--- config.mk ---
export PLATFORM = asap7
export DESIGN_NAME = riscv_32f_issue_ctrl
export DESIGN_NICKNAME = d
export VERILOG_FILES = /design/src/rtl/riscv_32f_issue_ctrl.sv
export SDC_FILE = /design/constraint.sdc
export NUM_CORES = 1
export LEC_CHECK = 0
export ABC_CLOCK_PERIOD_IN_PS = 260
export BUFFER_PORTS_ARGS = -buffer_cell BUFx4_ASAP7_75t_R
export CORE_MARGIN = 1.5
export CORE_UTILIZATION = 53
export CORNER = BC
export DETAILED_ROUTE_END_ITERATION = 7
export PLACE_DENSITY_LB_ADDON = 0.12
export SKIP_LAST_GASP = 1
export SYNTH_ARGS = -nofsm -noshare
export SYNTH_HDL_FRONTEND = slang
export SYNTH_SLANG_ARGS = --single-unit
--- constraint.sdc ---
# times in ps, capacitances in fF
create_clock -name clock_i -period 260 [get_ports clock_i]
set_input_delay 0 -clock clock_i [delete_from_list [all_inputs] [get_ports clock_i]]
set_output_delay 0 -clock clock_i [all_outputs]
set_load 1 [all_outputs]
--- src/rtl/riscv_32f_issue_ctrl.sv ---
// Issue sequencer for the pipelined RV32F ALU: stalls the integer pipe for the
// decoded fixed latency of each FP op, captures the result and strobes it to writeback.
module riscv_32f_issue_ctrl #(
    parameter int unsigned LAT_ADD     = 7,
    parameter int unsigned LAT_MUL     = 5,
    parameter int unsigned LAT_FMA     = 12,
    parameter int unsigned LAT_DIV     = 16,
    parameter int unsigned LAT_SQRT    = 16,
    parameter int unsigned LAT_CMP     = 3,
    parameter int unsigned LAT_CVT     = 6,
    parameter int unsigned LAT_DEFAULT = 16,
    parameter int unsigned CW          = 6,
    parameter logic [15:0] ENCODING_FARITH = 16'h0001,
    parameter logic [15:0] ENCODING_FMADD  = 16'h0002,
    parameter logic [15:0] ENCODING_FMSUB  = 16'h0004,
    parameter logic [15:0] ENCODING_FNMSUB = 16'h0008,
    parameter logic [15:0] ENCODING_FNMADD = 16'h0010
) (
    input  logic        clock_i,
    input  logic        reset_i,
    input  logic        issue_i,
    input  logic        flush_i,
    input  logic [15:0] encoding_i,
    input  logic [4:0]  func5_i,
    input  logic        stall_req_i,
    input  logic [31:0] alu_result_i,
    output logic        stall_o,
    output logic [31:0] result_o,
    output logic        result_valid_o,
    output logic        busy_o,
    output logic [31:0] stall_cycles_o
);

    localparam logic [4:0] F5_ADD      = 5'b00000;
    localparam logic [4:0] F5_SUB      = 5'b00001;
    localparam logic [4:0] F5_MUL      = 5'b00010;
    localparam logic [4:0] F5_DIV      = 5'b00011;
    localparam logic [4:0] F5_SQRT     = 5'b01011;
    localparam logic [4:0] F5_MIN_MAX  = 5'b00101;
    localparam logic [4:0] F5_CMP      = 5'b10100;
    localparam logic [4:0] F5_FCVT_FTI = 5'b11000;
    localparam logic [4:0] F5_FCVT_ITF = 5'b11010;

    typedef enum logic [1:0] {
        IDLE  = 2'd0,
        COUNT = 2'd1,
        DONE  = 2'd2
    } state_t;

    state_t          state;
    logic [CW-1:0]   counter;
    logic [31:0]     captured;
    logic [CW-1:0]   lat_sel;
    logic            start_c;
    logic            bypass_c;

    // Latency decode of the op currently presented to the ALU
    always_comb begin
        lat_sel = CW'(LAT_DEFAULT);
        if (encoding_i == ENCODING_FMADD || encoding_i == ENCODING_FMSUB ||
            encoding_i == ENCODING_FNMADD || encoding_i == ENCODING_FNMSUB) begin
            lat_sel = CW'(LAT_FMA);
        end else if (encoding_i == ENCODING_FARITH) begin
            case (func5_i)
                F5_ADD, F5_SUB:           lat_sel = CW'(LAT_ADD);
                F5_MUL:                   lat_sel = CW'(LAT_MUL);
                F5_DIV:                   lat_sel = CW'(LAT_DIV);
                F5_SQRT:                  lat_sel = CW'(LAT_SQRT);
                F5_CMP, F5_MIN_MAX:       lat_sel = CW'(LAT_CMP);
                F5_FCVT_FTI, F5_FCVT_ITF: lat_sel = CW'(LAT_CVT);
                default:                  lat_sel = CW'(LAT_DEFAULT);
            endcase
        end
    end

    // Issue-cycle decisions; flush suppresses both the start and the bypass
    assign start_c  = (state == IDLE) && issue_i && stall_req_i && !flush_i;
    assign bypass_c = (state == IDLE) && issue_i && !stall_req_i && !flush_i;

    assign stall_o        = start_c || (state == COUNT);
    assign result_valid_o = bypass_c || ((state == DONE) && !flush_i);
    assign result_o       = (state == DONE) ? captured : alu_result_i;
    assign busy_o         = (state != IDLE);

    always_ff @(posedge clock_i) begin
        if (reset_i) begin
            state          <= IDLE;
            counter        <= '0;
            captured       <= '0;
            stall_cycles_o <= '0;
        end else begin
            if (stall_o && (stall_cycles_o != 32'hFFFF_FFFF)) begin
                stall_cycles_o <= stall_cycles_o + 32'd1;
            end
            case (state)
                IDLE: begin
                    if (flush_i) begin
                        counter <= '0;
                    end else if (start_c) begin
                        counter <= lat_sel - CW'(1);
                        state   <= COUNT;
                    end
                end
                COUNT: begin
                    if (flush_i) begin
                        counter <= '0;
                        state   <= IDLE;
                    end else if (counter != '0) begin
                        counter <= counter - CW'(1);
                    end else begin
                        captured <= alu_result_i;
                        state    <= DONE;
                    end
                end
                DONE: begin
                    state <= IDLE;
                end
                default: begin
                    counter <= '0;
                    state   <= IDLE;
                end
            endcase
        end
    end

endmodule

Yosys cells after proc, flatten, opt, wreduce, memory -nomap -nowiden
Memories as Yosys holds them, arrays and structs flattened.
Index checks and enable logic that the tools add are counted.
Operators by class
  div/mod/pow operators: 0
  $lt $le $gt $ge: 0
  reductions and logical operators: 20
  bitwise operators: 3
  add/subtract/negate cells: 3
  mux-type cells: 13
  $mul: 0
  shifts and indexed selects: 0
  equality and inequality tests: 13
Operator list (count)
  6-bit 2-to-1 mux: 6
  32-bit by 1-bit adder with 32-bit output (second input constant): 1
  32-bit 2-to-1 mux: 1
  32-bit inequality test (second input constant): 1
  6-bit case mux with 3 select lines: 1
  16-bit by 1-bit == test with 1-bit output (second input constant): 1
  16-bit by 2-bit == test with 1-bit output (second input constant): 1
  16-bit by 3-bit == test with 1-bit output (second input constant): 1
  16-bit by 4-bit == test with 1-bit output (second input constant): 1
  16-bit by 5-bit == test with 1-bit output (second input constant): 1
  6-bit by 1-bit subtractor with 6-bit output (second input constant): 2
  3-bit AND reduction: 3
  2-bit 2-to-1 mux: 4
  1-bit logical AND: 7
  3-bit inequality test (second input constant): 2
  6-bit nonzero test: 1
  1-bit logical OR: 5
  2-bit inequality test (second input constant): 2
  2-bit case mux with 2 select lines: 1
  3-bit by 2-bit inequality test with 1-bit output (second input constant): 1
  1-bit NOT: 3
  2-bit by 1-bit == test with 1-bit output (second input constant): 1
  2-bit == test (second input constant): 1
  1-bit logical NOT: 2
  other kinds (2): 2
Storage, ports and cells
  bits in read-only memories: 128
  word-level logic and storage cells: 57
  bits in latches: 0
  output and inout port bits: 67
  input bits: 58
  register bits after elaboration: 72
  memories kept: 1
  bits in writable memories: 0
Memory list
  (name not given): words 32, width 4, read ports 1, clocked after memory_dff 0, write ports 0, line 64  | case (func5_i)

Depth between registers and ports, before layout
Gate-level depths: netlist (run 1).
  depth in word-level cells: 9
  mapped depth: 8

Worst setup path after synthesis (run 1)
No wires, ideal clock.
  path type: reg2reg
  start point: register stall_cycles_o[3]
  end point: register stall_cycles_o[25]
  data required time: 244.8 ps
  slack: 31.3 ps
  period minus slack after synthesis: 228.7 ps
  buffers on the path: 1
  stages on the path, launching flop included: 7
  arrival: 213.5 ps
  path through: DFFHQNx1 OR5x1 OR4x2 OR4x2 BUFx6f OAI21x1 AND3x2
Between the ends
  cells in the longest elaborated chain, start to end: 2
  elaborated cells on any way between the ends: 3
  those cells by class: 1 x add/sub; 1 x eq/ne; 1 x reduce/logical
Ends and longest elaborated chain
  from (decl): line 31  | output logic [31:0] stall_cycles_o
  from (signal assigned): line 93  | stall_cycles_o <= stall_cycles_o + 32'd1;
  branches (longest 2 deep; another with 32-bit by 1-bit adder with 32-bit output)
Parallel ways; which one is timed is not known.
A chain may end at the register's enable or synchronous reset.

Worst setup path in the final report (run 1)
  start point: register state[1]
  end point: output port result_o[31]
Between the ends
  cells in the longest elaborated chain, start to end: 2
Ends and longest elaborated chain
  from (decl): line 50  | state_t state;
  from (signal assigned): line 87  | state <= IDLE;
  from (signal assigned): line 101  | state <= COUNT;
  from (signal assigned): line 107  | state <= IDLE;
  2-bit == test: line 82  | assign result_o = (state == DONE) ? captured : alu_result_i;
  32-bit 2-to-1 mux: line 82
  to (decl): line 28  | output logic [31:0] result_o,
No other way between the ends.

==> key figures, run 1 <==
Drt
  – Wirelength, routed: 1330 um
  – Routed len/inst: 1.77 um
  – Via count: 4900
  – DRC: 0
  – DRT antenna net count: 0
  – Vias/cell: 6.52
  – Total iterations of the first detailed-routing run: 3
  – DRT iter0 DRCs: about 110

Placed design
  – IO buf count: about 120
  – RD Place Congestion: 0.509
  – Placed Area: 70.2 sq um
  – Placed wire-length estimate: ~900 um

Timing
  – Max-slew violations: 0
  – Tcrit/Tclk final: 94.8%
  – Slew headroom: around three fifths
  – RSZ-0062 raised after global routing: false
  – Worst-Margin Slew: 128 ps
  – Setup TNS: 0 ps
  – Hold violation total from the final report: 0
  – Max Freq: 4.06 GHz
  – Count of final setup violators: 0
  – Tmin final: 246 ps
  – Clk_skew: 4.61 ps

Clocking
  – Post-CTS sizing: 0
  – H-tree levels: 3
  – CTS tree: done
  – Cts bufs inserted: 9
  – Clock Tree Root: BUFx2
  – Max Buffers Root-to-Sink: 2
  – Clock sink count: 72
  – CTS clock-pin slew for the worst setup and hold paths: 27 ps
  – Clock Latency Late Sink: 47 ps

Layout
  – N_diodes: 0
  – NumNets Final: about 730
  – Share of cells above drive strength 1: a little over half
  – Commonest cells after routing, fill and taps aside: 124 x BUFx4, 114 x BUFx2, 72 x DFFHQNx1
  – Design Area, Final: 79.2 sq um
  – Most common cell after layout, fill and taps aside: BUFx4
  – Fill cell count: 519
  – Synth-to-layout area growth: 40.7%

Critical path
  – Critical-path top delay cell: DFFHQNx1
  – Worst EP required: 260 ps
  – Critical path endpoint: result_o[31]
  – Reg2reg end: stall_cycles_o[15]
  – Critical R2R Launch: stall_cycles_o[22]
  – Reg2Reg Setup Slack: approximately 18 ps
  – Critical path class: reg -> out
  – FF-to-FF path depth: 7
  – Max FO, Critical Path: 64
  – Crit path from: state[1]
  – Worst path max stage delay: 43 ps
  – Startpoint Class: flop
  – WP data arrival: 246 ps
  – Crit end category: output port
  – Cell Chain, Critical Path: INVx1, BUFx3, NAND2x2, BUFx6f, NOR2x1, AO21x1, BUFx4

GRT
  – Global-route track usage on M2: just under 20%
  – Global route hottest layer: M2
  – Total global-route track usage: 8.66%
  – GRT Residual Overflow: 0
  – M4 GRT Util: under 10%
  – First-pass GRT wire length: about 2100 um
  – Vias in the first global route: 4608
  – Grt M3 use: 16.7%
  – Largest net degree at the start of global routing: 65

Logic synthesis
  – Sequential area share after synthesis: 37.3%
  – Syn. warnings: 1
  – Area share of the largest cell type after synthesis: 37.3%
  – Syn Area/Cell: between 0.1 and 0.15 sq um
  – Top cells by area, synth: DFFHQNx1 37%, OA211x2 9.3%, NAND2x1 7.3%, AO21x1 6.4%, NOR2x1 5.9%
  – Cell Area, Synth: 56.3 sq um
  – Number of synthesized register bits: 72
  – Syn_nets: 508
  – Largest area contributor in the netlist: DFFHQNx1
  – Synthesized instance count: 450
  – Post-synth cell types: 35

Power and ir drop
  – Power share of the clock group: 30.1%
  – Net Sw Power: 221 uW
  – Comb power frac: 18.7%
  – Sw Share: 26.2%
  – Reg power frac: approximately half
  – Peak supply drop: slightly below 4 mV
  – PD cells: 10600 nW/um^2
  – Internal: slightly above 600 uW
  – Leakage: 0.0507 uW

Floorplanning
  – Core box area: just over 100 sq um
  – I/O pin total: between 100 and 150
  – Die height: 13.3 um
  – Initial core utilization: about 55%
  – DIE AREA: between 150 and 200 sq um
  – Chip width: 13.3 um
  – FP Rows: 37

Job
  – Max Cap Viol: 0

Hold path
  – Hold crit path type: in -> reg

Status
  – Status: finished clean
sequential cells by signal (all words and copies together) (netlist names):
signal          flops
captured           32
stall_cycles_o     32
counter             6
state               2
worst max-delay path: cells and delay by family, from the launching register on:
kind,cells,cell delay (ps)
AOI/OAI and AO/OA,1,20
and+or+nand+nor,2,29
DFF,1,43
buffers and inverters,4,74
metal layers:
| metal | part of all wire [%] | wire length, um | up-vias |
|---|---|---|---|
| M6 | 0 | 0 | 0 |
| M1 | - | - | 2005 |
| M4 | 9.1 | 121 | 83 |
| M2 | 37 | 498 | 2517 |
| M3 | 48 | 635 | 295 |
| M5 | 5.5 | 73 | 0 |
| M7 | 0 | 0 | - |
through the flow:
step	hold slack, ps	instances	power, uW	worst slack, ps	utilization (%)
4_1_cts	0.173	732	836	20.1	75.9
6_report	2.71	752	840	13.5	77.3
3_5_place_dp	21.5	631	572	21.7	68.4
2_1_floorplan	11.1	450	510	31.3	-
3_3_place_gp	21.0	631	571	24.3	68.4
5_1_grt	-0.423	752	865	12.1	77.3
cells by family after synthesis:
logic type      share of synthesized area [%]
compound gates                           24.5
xor+xnor                                 2.56
buf+inv                                  7.12
flops                                    37.3
simple gates                             28.5
power groups by stage:
| stage | registers, uW | logic, uW | clock network [uW] |
|---|---|---|---|
| 2_1_floorplan | 447 | 63.0 | 0 |
| 3_3_place_gp | 448 | 123 | 0 |
| 3_5_place_dp | 448 | 124 | 0 |
| 4_1_cts | 431 | 150 | 255 |
| 5_1_grt | 432 | 164 | 270 |
| 6_report | 431 | 157 | 253 |
area by class of cell:
class	count	area, sq um	area share (%)
Multi-Input combinational cell	308	31.4	39.7
Sequential cell	72	21.0	26.5
Clock buffer	12	1.08	1.36
Timing Repair Buffer	239	21.4	27.0
Inverter	43	1.88	2.37
Tap cell	74	2.16	2.72
Clock inverter	4	0.321	0.405
synthesized netlist by cell type, drive strengths merged:
cell,n
AND4,1
OR4,15
AND5,1
OR2,12
NOR2,38
NOR3,2
BUF,27
AO21,41
OR3,24
OA31,2
AOI21,7
XOR2,2
NAND2,47
OR5,6
DFFHQN,72
AND3,17
XNOR2,7
OAI21,17
OA21,9
INV,43
AOI211,1
AOI221,1
AO221,1
AND2,10
OA22,2
OA211,45
worst min-delay path by stage:
stage / startpoint / endpoint / slack, ps / cells past startpoint
2_1_floorplan: alu_result_i[0] / captured[0] / 11 / 1
3_3_place_gp: reset_i / counter[5] / 21 / 2
3_5_place_dp: reset_i / counter[5] / 21 / 2
4_1_cts: alu_result_i[22] / captured[22] / 0.2 / 4
5_1_grt: alu_result_i[21] / captured[21] / -0.4 / 4
6_report: alu_result_i[21] / captured[21] / 3 / 4
repair_timing:
action | in CTS | in global routing
setup endpoints to repair | 0 | 1
setup buffers | 0 | 1
hold buffers | 85 | 19
endpoints found under the hold margin | 38 | 19
(Power assumes the default switching activity.)
==> run 2: changes to the inputs <==
--- a/config.mk
+++ b/config.mk
@@ -5,10 +5,11 @@
 export SDC_FILE = /design/constraint.sdc
 export NUM_CORES = 1
 export LEC_CHECK = 0
+export ABC_AREA = 1
 export ABC_CLOCK_PERIOD_IN_PS = 260
 export BUFFER_PORTS_ARGS = -buffer_cell BUFx4_ASAP7_75t_R
 export CORE_MARGIN = 1.5
-export CORE_UTILIZATION = 53
+export CORE_UTILIZATION = 55
 export CORNER = BC
 export DETAILED_ROUTE_END_ITERATION = 7
 export PLACE_DENSITY_LB_ADDON = 0.12
==> run 2 against run 1 <==
- maximum frequency is 0.90% lower
- design area is 13% higher
- combinational power is 16% higher
- via count is 13% higher
- worst setup slack worse by 2.2 ps
- die area is 10% higher
- register-to-register slack better by 2 ps
- hold slack worse by 1.1 ps
- sequential share of layout area is 3.0 points lower
- final cell count is 15% higher
- critical path type unchanged
==> key figures, run 2 <==
Critical path
  – Critical path class: reg -> out
  – Reg2reg end: stall_cycles_o[17]
  – WP data arrival: 249 ps (+2 ps)
  – Reg2Reg Setup Slack: 20 ps (+2 ps)
  – Startpoint Class: flop
  – Worst EP required: 260 ps (about the same)
  – Max FO, Critical Path: 29 (-55%)
  – Critical R2R Launch: stall_cycles_o[11]
  – Crit end category: output port
  – Crit path from: state[0]
  – FF-to-FF path depth: 9 (+2)

Logic synthesis
  – Ys flop type: DFFHQNx1
  – Syn. warnings: 1 (unchanged)
  – Fraction of registers with async set/reset: 0% (unchanged)
  – Post-synth cell types: 29 (-17%)
  – Largest area contributor in the netlist: DFFHQNx1
  – Sequential area share after synthesis: 31.6% (-5.7 points)
  – Number of synthesized register bits: 72 (unchanged)
  – Synthesized instance count: 562 (+25%)
  – Cell Area, Synth: 66.4 sq um (+18%)
  – Syn Area/Cell: 0.118 sq um (-5.6%)
  – Count leader, synth: NOR2x1
  – Area share of the largest cell type after synthesis: 31.6% (-5.7 points)
  – Syn_nets: 620 (+22%)
  – Top cells by area, synth: DFFHQNx1 32%, NOR2x1 13%, NAND2x1 11%, OA211x2 5.8%, AO21x1 5.5%
  – Top post-synthesis cells by count: 101 x NOR2x1, 84 x NAND2x1, 72 x DFFHQNx1

Hold path
  – Hold endpoint: captured[9]
  – Hold crit path type: in -> reg
  – Worst hold path cell count: 4 (unchanged)
  – Hold path startpoint: alu_result_i[9]

Timing
  – Setup TNS: 0 ps (unchanged)
  – Worst-Margin Slew: 84.1 ps (-44.0 ps)
  – Max-slew violations: 0 (unchanged)
  – Count of final setup violators: 0 (unchanged)
  – RSZ-0062 raised after global routing: false
  – Slew headroom: 73.7% (+14 points)
  – Tmin final: 249 ps (+2.23 ps)
  – Clk_skew: 3.00 ps (-1.61 ps)
  – Tcrit/Tclk final: 95.6% (+0.86 points)
  – Hold violation total from the final report: 0 (unchanged)
  – Max Freq: 4.02 GHz (-0.90%)

Floorplanning
  – Core box area: 118 sq um (+16%)
  – Initial core utilization: 56.1% (+1.1 points)
  – DIE AREA: 196 sq um (+10%)
  – Chip width: 14.0 um (+5.1%)
  – I/O pin total: 125 (unchanged)
  – FP Rows: 40 (+8.1%)
  – Die height: 14.0 um (+5.1%)

Drt
  – Wirelength, routed: 1500 um (+13%)
  – DRT antenna net count: 0 (unchanged)
  – Total iterations of the first detailed-routing run: 4 (+1)
  – DRC: 0 (unchanged)
  – DRT iter0 DRCs: 67 (-37%)
  – Via count: 5559 (+13%)
  – Routed len/inst: 1.74 um (-1.8%)
  – Vias/cell: 6.44 (-1.1%)

Power and ir drop
  – Peak supply drop: 7.65 mV (+95%)
  – PD cells: 10400 nW/um^2 (-1.8%)
  – Leakage: 0.0547 uW (+7.8%)

Placed design
  – IO buf count: 124 (unchanged)
  – Placed wire-length estimate: 1100 um (+23%)
  – RD Place Congestion: 0.537 (+5.4%)

Clocking
  – CTS tree: done
  – Clock Tree Root: BUFx4
  – Clock Latency Late Sink: 48 ps (about the same)
  – Post-CTS setup buffer count: 0 (unchanged)
  – Max Buffers Root-to-Sink: 2 (unchanged)
  – Clock sink count: 72 (unchanged)
  – H-tree levels: 3 (unchanged)
  – Cts bufs inserted: 9 (unchanged)
  – CTS clock-pin slew for the worst setup and hold paths: 18 ps (-9 ps)

Layout
  – Final core occ: 75.5% (-1.8 points)
  – Largest regs: captured x32, stall_cycles_o x32, counter x6
  – Commonest cells after routing, fill and taps aside: 134 x BUFx4, 101 x NOR2x1, 91 x BUFx2
  – N_diodes: 0 (unchanged)
  – Fill cell count: 606 (+17%)
  – Synth-to-layout area growth: 34.7%
  – NumNets Final: 836 (+14%)
  – Most common cell after layout, fill and taps aside: BUFx4
  – Share of cells above drive strength 1: 40.4% (-12 points)

GRT
  – First-pass GRT wire length: 2430 um (+16%)
  – Total global-route track usage: 9.36% (+0.70 points)
  – GRT Residual Overflow: 0 (unchanged)
  – Largest net degree at the start of global routing: 35 (-46%)
  – Vias in the first global route: 5394 (+17%)

Status
  – Status: finished clean

Job
  – Max Cap Viol: 0 (unchanged)
## run 2: worst max path at each step
| stage | endpoint | cells past startpoint |
|---|---|---|
| finish | result_o[21] | 7 |
| detailed placement | stall_cycles_o[17] | 9 |
| CTS | result_o[12] | 7 |
| global placement | stall_cycles_o[17] | 9 |
| floorplan | stall_cycles_o[17] | 9 |
| global route | result_o[6] | 7 |
## run 2: layer usage
metal  GRT usage [%]  wire length, um  share of wire [%]  vias up
M7                 0                0                  0        -
M6                 0                0                  0        0
M5              3.12               89                5.9        0
M4              3.16              113                7.5      100
M3              19.6              752                 50      301
M2              19.5              542                 36     2880
M1                 -                -                  -     2278
## run 2: through the flow
step                worst slack (ps)  area, sq um  total power (uW)  hold slack (ps)  std cells
floorplan                       25.7         66.4               537             4.83        562
global placement                22.6         81.1               604             28.4        758
detailed placement              18.2         81.1               605             28.6        758
CTS                             13.9         88.6               932           0.0528        852
global route                   0.608         89.4               955           0.0642        863
finish                          11.3         89.4               931             1.58        863
## run 2: final cells by class
cell class,instances,area [sq um],share of cell area (%)
well taps,80,2.33,2.61
inverters,65,2.92,3.26
multi-input cells,400,40.6,45.4
clock inverters,1,0.0729,0.0815
repair buffers,230,20.8,23.2
flip-flops and latches,72,21.0,23.5
clock buffers,15,1.76,1.97
## run 2: where the power goes
part / leakage, uW / switching (uW) / internal [uW]
clock: 0.00145 / 148 / 164
combinational: 0.0414 / 76.1 / 105
sequential: 0.0118 / 9.73 / 428
total: 0.0547 / 234 / 697
## run 2: what timing repair did
item                                    4_1_cts  5_1_grt
endpoints found under the setup margin        0        2
hold endpoints to repair                     53       11
resized for setup                             0        1
hold buffers                                 78       11
## run 2: critical path, cell delays in order (launching register included)
cell and delay (ps):
DFFHQNx1 50, INVx1 18, NOR2x1 15, INVx2 19, BUFx4 41, NOR2x1 14, AO21x1 17, BUFx4 18
## run 2: logic make-up after synthesis
logic type | after synthesis | share of synthesized area, %
XOR/XNOR | 9 | 2.17
buffers and inverters | 90 | 7.34
flip-flops | 72 | 31.6
AO/OA/AOI/OAI | 139 | 23.3
AND/OR/NAND/NOR | 252 | 35.5
